$ cat src/rtl/parking_exit_ctrl.sv
// Exit gate controller: two-digit exit code, bounded gate opening, lot occupancy count.
// Optional EXIT_LOCKOUT_EN adds the wrong-code try counter and the LOCKOUT state.
module parking_exit_ctrl #(
    parameter int unsigned CAPACITY     = 8,
    parameter int unsigned CNT_W        = 4,
    parameter logic [3:0]  EXIT_CODE    = 4'b1001,
    parameter int unsigned MAX_TRIES    = 3,
    parameter int unsigned GATE_TIMEOUT = 16,
    parameter int unsigned TMO_W        = 5
) (
    input  logic             clock,
    input  logic             reset,
    input  logic             exit_sensor,
    input  logic             gate_clear,
    input  logic             key_valid,
    input  logic [1:0]       key_digit,
    input  logic             car_in,
    input  logic             admin_clear,
    output logic             gate_open,
    output logic             green_led,
    output logic             red_led,
    output logic             alarm,
    output logic [CNT_W-1:0] occupancy,
    output logic             lot_full,
    output logic             lot_empty,
    output logic [2:0]       state_dbg
);

    localparam int unsigned TRY_W = $clog2(MAX_TRIES + 1);

    if (((1 << CNT_W) <= CAPACITY) || ((1 << TMO_W) <= GATE_TIMEOUT) || (MAX_TRIES < 1))
    begin : g_bad_params
        $error("parking_exit_ctrl: inconsistent parameters");
    end

    typedef enum logic [2:0] {
        IDLE    = 3'd0,
        CODE1   = 3'd1,
        CODE2   = 3'd2,
        OPEN    = 3'd3,
        LOCKOUT = 3'd4
    } state_t;

    state_t             state, state_nxt;
    logic [1:0]         digit, digit_nxt;
    logic [TMO_W-1:0]   timer, timer_nxt;
    logic [CNT_W-1:0]   occ_nxt;
    logic               dec;
`ifdef EXIT_LOCKOUT_EN
    logic [TRY_W-1:0]   tries, tries_nxt;
`else
    logic               unused_admin_clear;
    assign unused_admin_clear = admin_clear;
`endif

    assign state_dbg = state;

    always_comb begin
        state_nxt = state;
        digit_nxt = digit;
        timer_nxt = timer;
        dec       = 1'b0;
`ifdef EXIT_LOCKOUT_EN
        tries_nxt = tries;
`endif
        case (state)
            IDLE: if (exit_sensor && occupancy != '0) state_nxt = CODE1;
            CODE1: begin
                // Abort has priority over a keypad digit in the same cycle.
                if (!exit_sensor) state_nxt = IDLE;
                else if (key_valid) begin
                    digit_nxt = key_digit;
                    state_nxt = CODE2;
                end
            end
            CODE2: begin
                if (!exit_sensor) state_nxt = IDLE;
                else if (key_valid) begin
                    if ({digit, key_digit} == EXIT_CODE) begin
                        timer_nxt = '0;
                        state_nxt = OPEN;
`ifdef EXIT_LOCKOUT_EN
                        tries_nxt = '0;
`endif
                    end else begin
                        state_nxt = CODE1;
`ifdef EXIT_LOCKOUT_EN
                        tries_nxt = tries + 1'b1;
                        if (tries == TRY_W'(MAX_TRIES - 1)) state_nxt = LOCKOUT;
`endif
                    end
                end
            end
            OPEN: begin
                timer_nxt = timer + 1'b1;
                if (gate_clear) begin
                    dec       = 1'b1;
                    state_nxt = IDLE;
                end else if (timer == TMO_W'(GATE_TIMEOUT - 1)) begin
                    state_nxt = IDLE;
                end
            end
            LOCKOUT: begin
`ifdef EXIT_LOCKOUT_EN
                if (admin_clear) state_nxt = IDLE;
`endif
            end
            default: state_nxt = IDLE;
        endcase
`ifdef EXIT_LOCKOUT_EN
        if (admin_clear) tries_nxt = '0;
`endif
    end

    // A simultaneous entry and exit cancel out, even when the lot is full.
    always_comb begin
        occ_nxt = occupancy;
        if (car_in && !dec) begin
            if (occupancy != CNT_W'(CAPACITY)) occ_nxt = occupancy + 1'b1;
        end else if (dec && !car_in) begin
            occ_nxt = occupancy - 1'b1;
        end
    end

    always_ff @(posedge clock or negedge reset) begin
        if (!reset) begin
            state     <= IDLE;
            digit     <= '0;
            timer     <= '0;
            occupancy <= '0;
            lot_full  <= 1'b0;
            lot_empty <= 1'b1;
            gate_open <= 1'b0;
            green_led <= 1'b0;
            red_led   <= 1'b0;
`ifdef EXIT_LOCKOUT_EN
            tries     <= '0;
            alarm     <= 1'b0;
`endif
        end else begin
            state     <= state_nxt;
            digit     <= digit_nxt;
            timer     <= timer_nxt;
            occupancy <= occ_nxt;
            lot_full  <= (occ_nxt == CNT_W'(CAPACITY));
            lot_empty <= (occ_nxt == '0);
            gate_open <= (state_nxt == OPEN);
            green_led <= (state_nxt == OPEN);
`ifdef EXIT_LOCKOUT_EN
            tries     <= tries_nxt;
            alarm     <= (state_nxt == LOCKOUT);
`endif
            case (state_nxt)
                CODE1, CODE2: red_led <= 1'b1;
                LOCKOUT:      red_led <= (state == LOCKOUT) ? ~red_led : 1'b1;
                default:      red_led <= 1'b0;
            endcase
        end
    end

`ifndef EXIT_LOCKOUT_EN
    assign alarm = 1'b0;
`endif

endmodule

$ cat config.mk
export PLATFORM = asap7
export DESIGN_NAME = parking_exit_ctrl
export DESIGN_NICKNAME = d
export VERILOG_FILES = /design/src/rtl/parking_exit_ctrl.sv
export SDC_FILE = /design/constraint.sdc
export NUM_CORES = 1
export LEC_CHECK = 0
export BUFFER_PORTS_ARGS = -buffer_cell BUFx4_ASAP7_75t_R
export CORE_MARGIN = 1
export CORE_UTILIZATION = 46
export CORNER = BC
export DETAILED_ROUTE_END_ITERATION = 8
export PLACE_DENSITY = 0.69
export SYNTH_ARGS = -nofsm -noshare
export SYNTH_HDL_FRONTEND = slang
export SYNTH_SLANG_ARGS = --single-unit
$ cat constraint.sdc
# times in ps, capacitances in fF
create_clock -name clock -period 182 [get_ports clock]
set_input_delay 36.4 -clock clock [delete_from_list [all_inputs] [get_ports clock]]
set_output_delay 36.4 -clock clock [all_outputs]
set_load 0.5 [all_outputs]
Word-level counts from Yosys, hierarchy flattened. Cells that the tools add are included.

Register bits: 18. Input bits: 9. Output and inout bits: 13.

Add/sub/neg operators: 3. Eq/ne operators: 15. Multiplexer cells: 20. Bitwise operators: 1. Reduce and logical (&&, ||, !) cells: 12.

Operators with widths (number): 3-bit 2-to-1 mux (7); 5-bit 2-to-1 mux (3); 3-bit case mux with 5 select lines (1); 3-bit by 2-bit equality test with 1-bit output, second input constant (4); 4-bit 2-to-1 mux (3); 5-bit case mux with 2 select lines (1); 4-bit equality test, second input constant (2); 3-bit by 1-bit equality test with 1-bit output, second input constant (2); 3-bit equality test, second input constant (2); 2-bit != test, second input constant (3); 5-bit by 1-bit adder with 5-bit output, second input constant (1); 5-bit by 4-bit equality test with 1-bit output, second input constant (1); 4-bit by 1-bit adder with 4-bit output, second input constant (1); 4-bit zero test (1); 4-bit != test, second input constant (1); 4-bit AND reduction (1); 4-bit nonzero test (1); 4-bit by 1-bit subtractor with 4-bit output, second input constant (1); 1-bit logical AND (3); 3-bit zero test (1); 1-bit 2-to-1 mux (3); 3-bit AND reduction (1); 1-bit zero test (2); 2-bit 2-to-1 mux (1); 4 further kinds (4).

Depth between registers and ports, before layout. Gate-level depths: netlist (run 1).

Word-level depth: 8. Mapped depth: 7.

Least setup slack after synthesis (run 1). OpenSTA, ideal clock, no wires.

Path type: register to register. Start: register timer[0]. End: register red_led. Library setup time: 5.2 ps. Arrival: 176.8 ps. Path slack: 0.0 ps. Cell stages (with the launch flop): 7. Buffers on the path: 1. Clock period less this slack: 182.0 ps. Cells stage by stage: DFFASRHQNx1 > OR4x2 > OR3x1 > AO22x2 > BUFx6f > AO32x1 > OR2x2.

Longest elaborated chain between the ends: 7. Elaborated cells on any way between the ends: 9. Those cells by class: 4 x eq/ne; 4 x mux; 1 x reduce/logical.

Ends and longest elaborated chain: start: declaration (line 46) `logic [TMO_W-1:0] timer, timer_nxt;`; start signal: assignment (line 143) `timer <= timer_nxt;`; 5-bit by 4-bit equality test with 1-bit output * (line 99) `end else if (timer == TMO_W'(GATE_TIMEOUT - 1)) begin`; 3-bit 2-to-1 mux * (line 99); 3-bit 2-to-1 mux * (line 96) `if (gate_clear) begin`; 3-bit case mux with 5 select lines * (line 66) `case (state)`; named net state_nxt[0] (line 44) `state_t state, state_nxt;`; 3-bit by 1-bit equality test with 1-bit output / 3-bit by 2-bit equality test with 1-bit output (equally long branches) (line 153) `case (state_nxt)`; 2-bit OR reduction (line 153); 1-bit case mux with 2 select lines * (line 153); end signal: assignment (line 155) `LOCKOUT: red_led <= (state == LOCKOUT) ? ~red_led : 1'b1;`; end: declaration (line 21) `output logic red_led,`.

The timed path passes the listed nets; every way through them passes the cells marked *. A chain may end at the register's enable or synchronous reset.

Worst setup path in the final report (run 1).
Start: register state[1], in the netlist state_dbg[1]. End: register occupancy[1].

Longest elaborated chain between the ends: 5. Elaborated cells on any way between the ends: 7. Those cells by class: 1 x eq/ne; 3 x mux; 3 x reduce/logical.

Ends and longest elaborated chain: start: declaration (line 44); start signal: assignment (line 141) `state <= state_nxt;`; 3-bit by 2-bit equality test with 1-bit output * (line 66); 1-bit 2-to-1 mux * (line 66); 1-bit logical AND / 1-bit zero test (equally long branches) (line 120, 118); 4-bit 2-to-1 mux / 1-bit logical AND (equally long branches) (line 120, 118); 4-bit 2-to-1 mux * (line 118) `if (car_in && !dec) begin`; named net occ_nxt[1] (line 47) `logic [CNT_W-1:0] occ_nxt;`; end signal: assignment (line 144) `occupancy <= occ_nxt;`; end: declaration (line 23) `output logic [CNT_W-1:0] occupancy,`.

Marks and branches as above.

==> flow_summary.ini, run 1 <==
[clock_tree]
clockBufferDepth = 2
ctsResizeCount = 0
cts_setup_buffers = 0
numCtsBuffers = 3
cts_num_sinks = 18
root_buffer = BUFx2
cts_tree = done
postCtsHoldBufs = 0
cts.htree.levels = 1
worstSkewPairLatency_ps = 32
clkTransAtPathRegs_ps = 21

[power]
p_leak_nw = 10.90
power_density_nw_per_um2 = 32860
power_w = 0.0006827
peakVddDrop_uv = 14450

[timing]
finalSetupViolations = 0
setup_tns_ps = 0
period_share = 0.9705
worst_pin_slew_ps = 50.01
fmax_mhz = 5662
drv_slew = 0
hold_violations = 0
finalClockSkew_ps = 2.051
finalCriticalPeriod_ps = 176.6
max_slew_margin = 0.8437
rsz0062_at_grt = no

[detailed_routing]
dr.pass1.iters = 2
wl_m2_um = 101
wl_per_cell_um = 1.325
vias = 1186
detailroute.wirelength.m4_um = 19
viasPerCell = 5.675
drc = 0
wl_m3_um = 147
routed_wirelength_um = 277
first_iter_violations = 34
ant_nets = 0

[worst_setup_path]
worstPathRequired_ps = 202
crit_chain = INVx1 > AND3x1 > AND4x1 > NOR2x1 > XNOR2x2
start_kind = flip-flop
path_buf_inv = 1
critPathSlowestCell = DFFASRHQNx1
crit_arrival_ps = 196
path_max_fanout = 6
slowest_delay_ps = 55
cpLargestDelayFamily = simple AND/OR/NAND/NOR gates
critical_path_class = reg -> reg
critPathCaptureType = flip-flop

[final_layout]
nNetsFinal = 178
drive_gt1_frac = 0.3713
antenna_cells = 0
final_cell_area_um2 = 20.78
area_delta_synth_final_pct = 30.97
fin_util = 0.6283
layout.cells.non_filler = 209

[floorplanning]
start_util = 0.4797
die_y_um = 7.872
rows = 21
core-area_um2 = 33.07
die_x_um = 7.872
die-area_um2 = 61.97
ios = 22

[synth]
ys_ff_latch = 18
netlist_instances = 119
synth_warnings = 1
synth_area_um2 = 15.86
yosysSeqAreaShare = 0.4301
synth_cell_types = 30
syn_area_per_cell_um2 = 0.1333

[placement]
portBuffers = 19
hpwl_um = 229.1
numPlacedInstances = 206
place.gp.congestion = 0.4848
placed_cell_area_um2 = 20.56

[run_status]
status = completed

[grt]
grt_overflow = 0
grt_pass1_vias = 1171
grt_pass1_wl_um = 481
grt_max_degree = 19
track_usage = 0.06080

[run]
max-cap-violations = 0

[min_path]
hp-class = in -> async
worst paths after layout:
kind / start / endpoint / slack (ps) / cells after the start
min: reset / lot_full / 6 / 1
max: state_dbg[1] / occupancy[1] / 5 / 5
max reg2reg: state_dbg[1] / occupancy[1] / 5 / 5
min reg2reg: timer[4] / timer[4] / 51 / 2
max in group asynchronous: reset / lot_empty / 153 / 1
min in group clock: key_digit[1] / digit[1] / 22 / 2
metal layers:
| metal | up-vias | share of wire | track usage |
|---|---|---|---|
| M1 | 475 | - | - |
| M2 | 655 | 0.36 | 0.1220 |
| M3 | 43 | 0.53 | 0.1356 |
| M4 | 13 | 0.069 | 0.02083 |
| M5 | 0 | 0.029 | 0.01729 |
| M6 | 0 | 0 | 0 |
| M7 | - | 0 | 0 |
cell usage in the layout, fill, tap and decap left out:
cell,count
AO32x1,5
OR2x2,2
XNOR2x2,5
OR4x1,1
AOI211x1,1
OA211x2,1
BUFx4,19
AO22x1,1
AND5x1,2
INVx1,19
AND3x1,8
TIELOx1,1
TIEHIx1,18
OR4x2,1
AO22x2,1
BUFx3,15
NAND2x1,2
OR3x1,5
AND2x2,7
DFFASRHQNx1,18
AO21x1,5
OA21x2,4
NOR2x1,10
BUFx2,3
OA22x2,1
AOI21x1,2
AND4x1,4
INVx2,2
OAI21x1,3
OR2x4,1
cell usage after synthesis:
master	count	area share
DFFASRHQNx1	18	0.43
AO21x1	5	0.028
AO32x1	5	0.037
NOR2x1	10	0.055
AND4x1	4	0.026
AO22x2	1	0.0092
OA21x2	4	0.026
NAND2x1	2	0.011
TIEHIx1	1	0.0028
TIELOx1	1	0.0028
XNOR2x2	5	0.051
OR3x1	5	0.028
OR2x2	2	0.011
AND2x2	7	0.039
AOI21x1	2	0.015
OAI21x1	3	0.022
AO22x1	1	0.0083
OR4x2	1	0.0074
AOI211x1	1	0.011
OR2x4	1	0.0074
BUFx6f	1	0.0092
AND3x1	8	0.044
INVx1	19	0.052
AND5x1	2	0.015
BUFx3	1	0.0055
OA22x2	1	0.0092
OR4x1	1	0.0064
BUFx2	4	0.018
OA211x2	1	0.0074
INVx2	2	0.0074
metrics by stage:
stage / hold WS [ps] / worst slack (ps)
after floorplan: 10.61 / 0.02494
after global placement: 45.66 / 8.558
after detailed placement: 45.38 / 7.767
after CTS: 5.973 / 5.241
after global routing: 5.134 / 1.259
final: 5.978 / 5.372
worst reg2reg max path, delay by kind of cell, from the launching register on:
family	cells	stage delay [ps]
xor gates and xnor gates	1	21
DFF	1	55
buffers and inverters	1	22
and+or+nand+nor	3	66
power breakdown:
| group | internal [W] | total (W) | switching (W) |
|---|---|---|---|
| logic | 0.000217 | 0.000369 | 0.000152 |
| clock network | 0.0000226 | 0.0000647 | 0.0000422 |
| registers | 0.000208 | 0.000248 | 0.0000404 |
| total | 0.000448 | 0.000683 | 0.000235 |
cell families after synthesis:
kind of cell / Yosys count / share of synthesized area
compound gates: 24 / 0.1719
xor+xnor: 5 / 0.05055
buf+inv: 27 / 0.09283
flops: 18 / 0.4301
other cells: 2 / 0.005515
simple gates: 43 / 0.2491
sequential cells by signal, indices dropped and copies added, names as in the netlist:
register / flops
digit: 2
red_led: 1
timer: 5
occupancy: 4
green_led: 1
lot_full: 1
state_dbg: 3
lot_empty: 1
final cells by class:
cell class,count,area (um2)
repair buffers,34,3.251
flip-flops and latches,18,6.823
multi-input cells,72,7.480
fillers,213,12.29
well taps,42,1.225
inverters,21,0.9477
tie cells,19,0.8311
clock buffers,3,0.2187
No activity file was read; power rests on OpenSTA's default activity.
==> run 2: changes to the inputs <==
--- a/config.mk
+++ b/config.mk
@@ -5,12 +5,13 @@
 export SDC_FILE = /design/constraint.sdc
 export NUM_CORES = 1
 export LEC_CHECK = 0
+export ABC_AREA = 1
 export BUFFER_PORTS_ARGS = -buffer_cell BUFx4_ASAP7_75t_R
 export CORE_MARGIN = 1
-export CORE_UTILIZATION = 46
+export CORE_UTILIZATION = 51
 export CORNER = BC
 export DETAILED_ROUTE_END_ITERATION = 8
-export PLACE_DENSITY = 0.69
+export PLACE_DENSITY = 0.74
 export SYNTH_ARGS = -nofsm -noshare
 export SYNTH_HDL_FRONTEND = slang
 export SYNTH_SLANG_ARGS = --single-unit
==> run 2 against run 1 <==
Effect of this change: die area up 1.6%; critical endpoint is now lot_empty; total power increased by 21%; worst hold slack lost 1.9 ps.
==> flow_summary.ini, run 2 <==
[final_layout]
top_register = timer
final_cell_area_um2 = 23.88
nNetsFinal = 200
final_common_cell = INVx1
area_delta_synth_final_pct = 32.95
drive_gt1_frac = 0.3263
final_cell_mix = INVx1 (26), BUFx4 (19), DFFASRHQNx1 (18), TIEHIx1 (18), NAND2x1 (16)
largest_reg_flops = 5
antenna_cells = 0

[clock_tree]
cts.htree.levels = 1
cts_num_sinks = 18
clockBufferDepth = 2
clkTransAtPathRegs_ps = 22
root_buffer = BUFx2
numCtsBuffers = 3
worstSkewPairLatency_ps = 33
cts_tree = done
postCtsHoldBufs = 0

[run_status]
status = completed

[worst_setup_path]
worstPathRequired_ps = 202
worstRegToRegCells = 8
reg2reg_setup_slack_ps = 2
path_max_fanout = 5
start_kind = flip-flop
reg2reg_from = state_dbg[2]
rr_endpoint = lot_empty
crit_arrival_ps = 201
critPathCaptureType = flip-flop
critical_path_class = reg -> reg

[grt]
track_usage = 0.06323
grt_overflow = 0
grt_max_degree = 19
grt_pass1_vias = 1230
grt_pass1_wl_um = 502

[placement]
place.gp.congestion = 0.4873
hpwl_um = 239.6
placed_cell_area_um2 = 22.79
portBuffers = 19

[power]
switching_share = 0.4122
p_sw_w = 0.0003407
clockPowerShare = 0.112
p_leak_nw = 12.85
power_density_nw_per_um2 = 34610
power_w = 0.0008266
p_comb_frac = 0.564
seq_power_share = 0.324
peakVddDrop_uv = 21750
p_int_w = 0.0004859

[synth]
synth_area_um2 = 17.96
syn_area_per_cell_um2 = 0.1331
ys.flop_type = DFFASRHQNx1
yosysSeqAreaShare = 0.3799
synth_warnings = 1
synthTopCellsByArea = DFFASRHQNx1 (38%), NAND2x1 (8.3%), INVx1 (6.3%)
synth.most_common_cell = INVx1
synth_cell_types = 28
ys_ff_latch = 18
netlist_instances = 135
synth_top_area_frac = 0.3799
synth_commonest_cells = INVx1 (26), DFFASRHQNx1 (18), NAND2x1 (17)
synth-async-reset-ratio = 1.000
synth.largest_area_cell = DFFASRHQNx1

[detailed_routing]
first_iter_violations = 11
dr.pass1.iters = 2
drc = 0
wl_per_cell_um = 1.228
viasPerCell = 5.220
vias = 1211
ant_nets = 0
routed_wirelength_um = 285

[min_path]
hp-class = in -> async

[timing]
drv_slew = 0
finalCriticalPeriod_ps = 180.3
finalClockSkew_ps = 2.354
period_share = 0.9905
hold_violations = 0
rsz0062_at_grt = yes
max_slew_margin = 0.8496
finalSetupViolations = 0
fmax_mhz = 5547
whs_ps = 4.090
worst_pin_slew_ps = 48.14

[floorplanning]
die-area_um2 = 62.95
die_y_um = 7.934
die_x_um = 7.934
start_util = 0.5382
ios = 22
core-area_um2 = 33.37
rows = 21

[run]
max-cap-violations = 0
## run 2: cell types whose count changed in the layout (fill, tap and decap cells not counted), moves of 4 or more
| cell | delta |
|---|---|
| AND4x1 | -4 |
| AOI21x1 | +5 |
| INVx1 | +7 |
| NAND2x1 | +14 |
| OAI21x1 | +6 |
| OR3x1 | -4 |
| XNOR2x2 | -5 |
## run 2: routing by layer
layer	GRT usage	routed length (um)
M6	0	0
M5	0.01857	12
M7	0	0
M4	0.02066	17
M3	0.1353	148
M2	0.1331	107
## run 2: logic make-up (layout without fill, tap and decap cells)
family / count (synthesis) / after routing / share of synthesized area
XOR/XNOR: 2 / 2 / 0.01786
flip-flops: 18 / 18 / 0.3799
AO/OA/AOI/OAI: 27 / 27 / 0.1705
buffers and inverters: 33 / 71 / 0.09578
AND/OR/NAND/NOR: 53 / 53 / 0.3312
other: 2 / 19 / 0.004870
## run 2: layout make-up
| class | instances | area [um2] |
|---|---|---|
| multi-input combinational | 82 | 9.390 |
| inverter | 30 | 1.531 |
| fill | 180 | 9.492 |
| tap | 42 | 1.225 |
| tie | 19 | 0.8311 |
| clock buffer | 4 | 0.3937 |
| timing repair buffer | 37 | 3.689 |
| sequential | 18 | 6.823 |
## run 2: stage by stage
stage | util | setup TNS, ps | worst slack (ps) | cells
4_1_cts | 0.6972 | 0 | 0.9655 | 226
3_3_place_gp | 0.6828 | 0 | 4.235 | 221
5_1_grt | 0.7156 | -4.202 | -2.405 | 232
6_report | 0.7156 | 0 | 1.731 | 232
3_5_place_dp | 0.6828 | 0 | 1.021 | 221
2_1_floorplan | - | -12.33 | -8.078 | 152
## run 2: worst max path at each step
stage                       startpoint         to  slack, ps
after CTS                 state_dbg[1]  lot_empty          1
after global placement    state_dbg[1]  lot_empty          4
after floorplan           state_dbg[1]  lot_empty         -8
final                     state_dbg[2]  lot_empty          2
after detailed placement  state_dbg[1]  lot_empty          1
after global routing      state_dbg[2]  lot_empty         -2
## run 2: power groups by stage
stage / registers [W] / clock network [W] / logic [W]
after detailed placement: 0.000272 / 0 / 0.000445
after floorplan: 0.000273 / 0 / 0.000318
after global routing: 0.000273 / 0.0000991 / 0.000488
after CTS: 0.000268 / 0.0000948 / 0.000447
final: 0.000268 / 0.0000926 / 0.000466
after global placement: 0.000271 / 0 / 0.000439
## run 2: critical path, cell delays in order, from the launching register on
cell         delay (ps)
DFFASRHQNx1          45
BUFx6f               18
INVx5                 8
NOR3x2               16
NAND3x2              19
OAI22x1              16
XOR2x2               27
NAND2x1               7
NOR2x1                8
## run 2: what timing repair did
| action | in CTS | in global routing |
|---|---|---|
| resized for setup | 0 | 3 |
| setup buffers | 1 | 6 |
| gates cloned | 0 | 0 |
| pin swaps | 1 | 3 |
| endpoints found under the hold margin | 0 | 0 |
| endpoints found under the setup margin | 1 | 2 |
==> run 3: changes to the inputs <==
--- a/config.mk
+++ b/config.mk
@@ -5,10 +5,9 @@
 export SDC_FILE = /design/constraint.sdc
 export NUM_CORES = 1
 export LEC_CHECK = 0
-export ABC_AREA = 1
 export BUFFER_PORTS_ARGS = -buffer_cell BUFx4_ASAP7_75t_R
 export CORE_MARGIN = 1
-export CORE_UTILIZATION = 51
+export CORE_UTILIZATION = 50
 export CORNER = BC
 export DETAILED_ROUTE_END_ITERATION = 8
 export PLACE_DENSITY = 0.74
==> run 3 against run 2 <==
Effect of this change: routed wire length fell by 2.8%; register-to-register slack improved by 3 ps; cell area down 13%; sequential share of layout area rose by 4.2 points; die area fell by 7.5%; core utilization is 2.3 points lower.
==> flow_summary.ini, run 3 (synthesis results as in run 1) <==
[run_status]
status = completed

[final_layout]
largest_reg_flops = 5
nNetsFinal = 179
area_delta_synth_final_pct = 31.16
drive_gt1_frac = 0.3750
top_register = timer
fin_util = 0.6927
nFillCells = 163
final_cell_area_um2 = 20.81
antenna_cells = 0
final_cell_mix = INVx1 (19), BUFx4 (19), DFFASRHQNx1 (18), TIEHIx1 (18), BUFx3 (16)

[power]
p_leak_nw = 10.99
power_density_nw_per_um2 = 32980
p_comb_frac = 0.541
clockPowerShare = 0.095
seq_power_share = 0.364
p_int_w = 0.0004494
switching_share = 0.3451
peakVddDrop_uv = 16260
power_w = 0.0006863
p_sw_w = 0.0002369

[floorplanning]
rows = 20
die_y_um = 7.632
start_util = 0.5282
die-area_um2 = 58.25
die_x_um = 7.632
ios = 22
core-area_um2 = 30.03

[grt]
grt_pass1_wl_um = 498
grt_pass1_vias = 1217
grt_max_degree = 19
grt_overflow = 0
track_usage = 0.06368

[placement]
place.gp.congestion = 0.4876
portBuffers = 19
placed_cell_area_um2 = 20.59
hpwl_um = 230.7

[detailed_routing]
first_iter_violations = 23
drc = 0
wl_per_cell_um = 1.332
ant_nets = 0
vias = 1182
routed_wirelength_um = 277
viasPerCell = 5.683
dr.pass1.iters = 2

[timing]
period_share = 0.9765
finalClockSkew_ps = 2.692
whs_ps = 5.891
finalCriticalPeriod_ps = 177.7
worst_pin_slew_ps = 50.73
max_slew_margin = 0.8415
hold_violations = 0
drv_slew = 0
rsz0062_at_grt = no
setup_tns_ps = 0
fmax_mhz = 5627
finalSetupViolations = 0

[clock_tree]
root_buffer = BUFx2
worstSkewPairLatency_ps = 32
postCtsHoldBufs = 0
cts_setup_buffers = 0
numCtsBuffers = 3
cts_tree = done
clkTransAtPathRegs_ps = 22
ctsResizeCount = 0
clockBufferDepth = 2
cts_num_sinks = 18
cts.htree.levels = 1

[worst_setup_path]
slowest_delay_ps = 57
cpLargestDelayFamily = flip-flops
critPathSlowestCell = DFFASRHQNx1
critPathCaptureType = output pin
critical_path_class = reg -> out
path_max_fanout = 6
start_kind = flip-flop
worstPathRequired_ps = 146
crit_chain = INVx1 > BUFx3 > BUFx4
crit_arrival_ps = 141
path_buf_inv = 3

[min_path]
hp-class = in -> async

[run]
max-cap-violations = 0
-- run 3: cell count changes in the layout (fill, tap and decap cells not counted), moves of 4 or more --
cell,before,now
NAND2x1,16,2
INVx1,26,19
OAI21x1,9,3
AOI21x1,7,2
XNOR2x2,0,5
AND4x1,0,4
OR3x1,1,5
-- run 3: layer usage --
metal / GRT usage / routed length (um) / vias up
M2: 0.1396 / 104 / 634
M7: 0 / 0 / -
M1: - / - / 477
M3: 0.1343 / 145 / 57
M4: 0.01908 / 20 / 14
M6: 0 / 0 / 0
M5: 0.01732 / 7 / 0
-- run 3: power by group through the flow --
stage          registers, W  clock network [W]  logic, W
4_1_cts            0.000250          0.0000656  0.000372
3_3_place_gp       0.000253                  0  0.000365
3_5_place_dp       0.000255                  0  0.000370
6_report           0.000250          0.0000652  0.000372
5_1_grt            0.000255          0.0000697  0.000388
2_1_floorplan      0.000260                  0  0.000237
-- run 3: cell type report --
| type | count | area, um2 | area share |
|---|---|---|---|
| Tie cell | 19 | 0.8311 | 0.03994 |
| Tap cell | 40 | 1.166 | 0.05606 |
| Multi-Input combinational cell | 72 | 7.480 | 0.3595 |
| Clock buffer | 3 | 0.2187 | 0.01051 |
| Sequential cell | 18 | 6.823 | 0.3280 |
| Timing Repair Buffer | 35 | 3.339 | 0.1605 |
| Inverter | 21 | 0.9477 | 0.04555 |
-- run 3: stage by stage --
| stage | setup WS (ps) | std cells |
|---|---|---|
| CTS | 5.312 | 208 |
| finish | 4.284 | 208 |
| floorplan | 0.02494 | 136 |
| detailed placement | 8.479 | 205 |
| global route | 0.9140 | 208 |
| global placement | 9.116 | 205 |
-- run 3: final timing paths --
check,startpoint,endpoint,slack (ps),cells after the start
max,state_dbg[1],state_dbg[1],4,3
min,reset,digit[0],6,1
max reg2reg,state_dbg[1],occupancy[3],5,4
min reg2reg,timer[4],timer[4],52,2
max in group asynchronous,reset,lot_empty,152,1
min in group clock,key_digit[1],digit[1],22,2
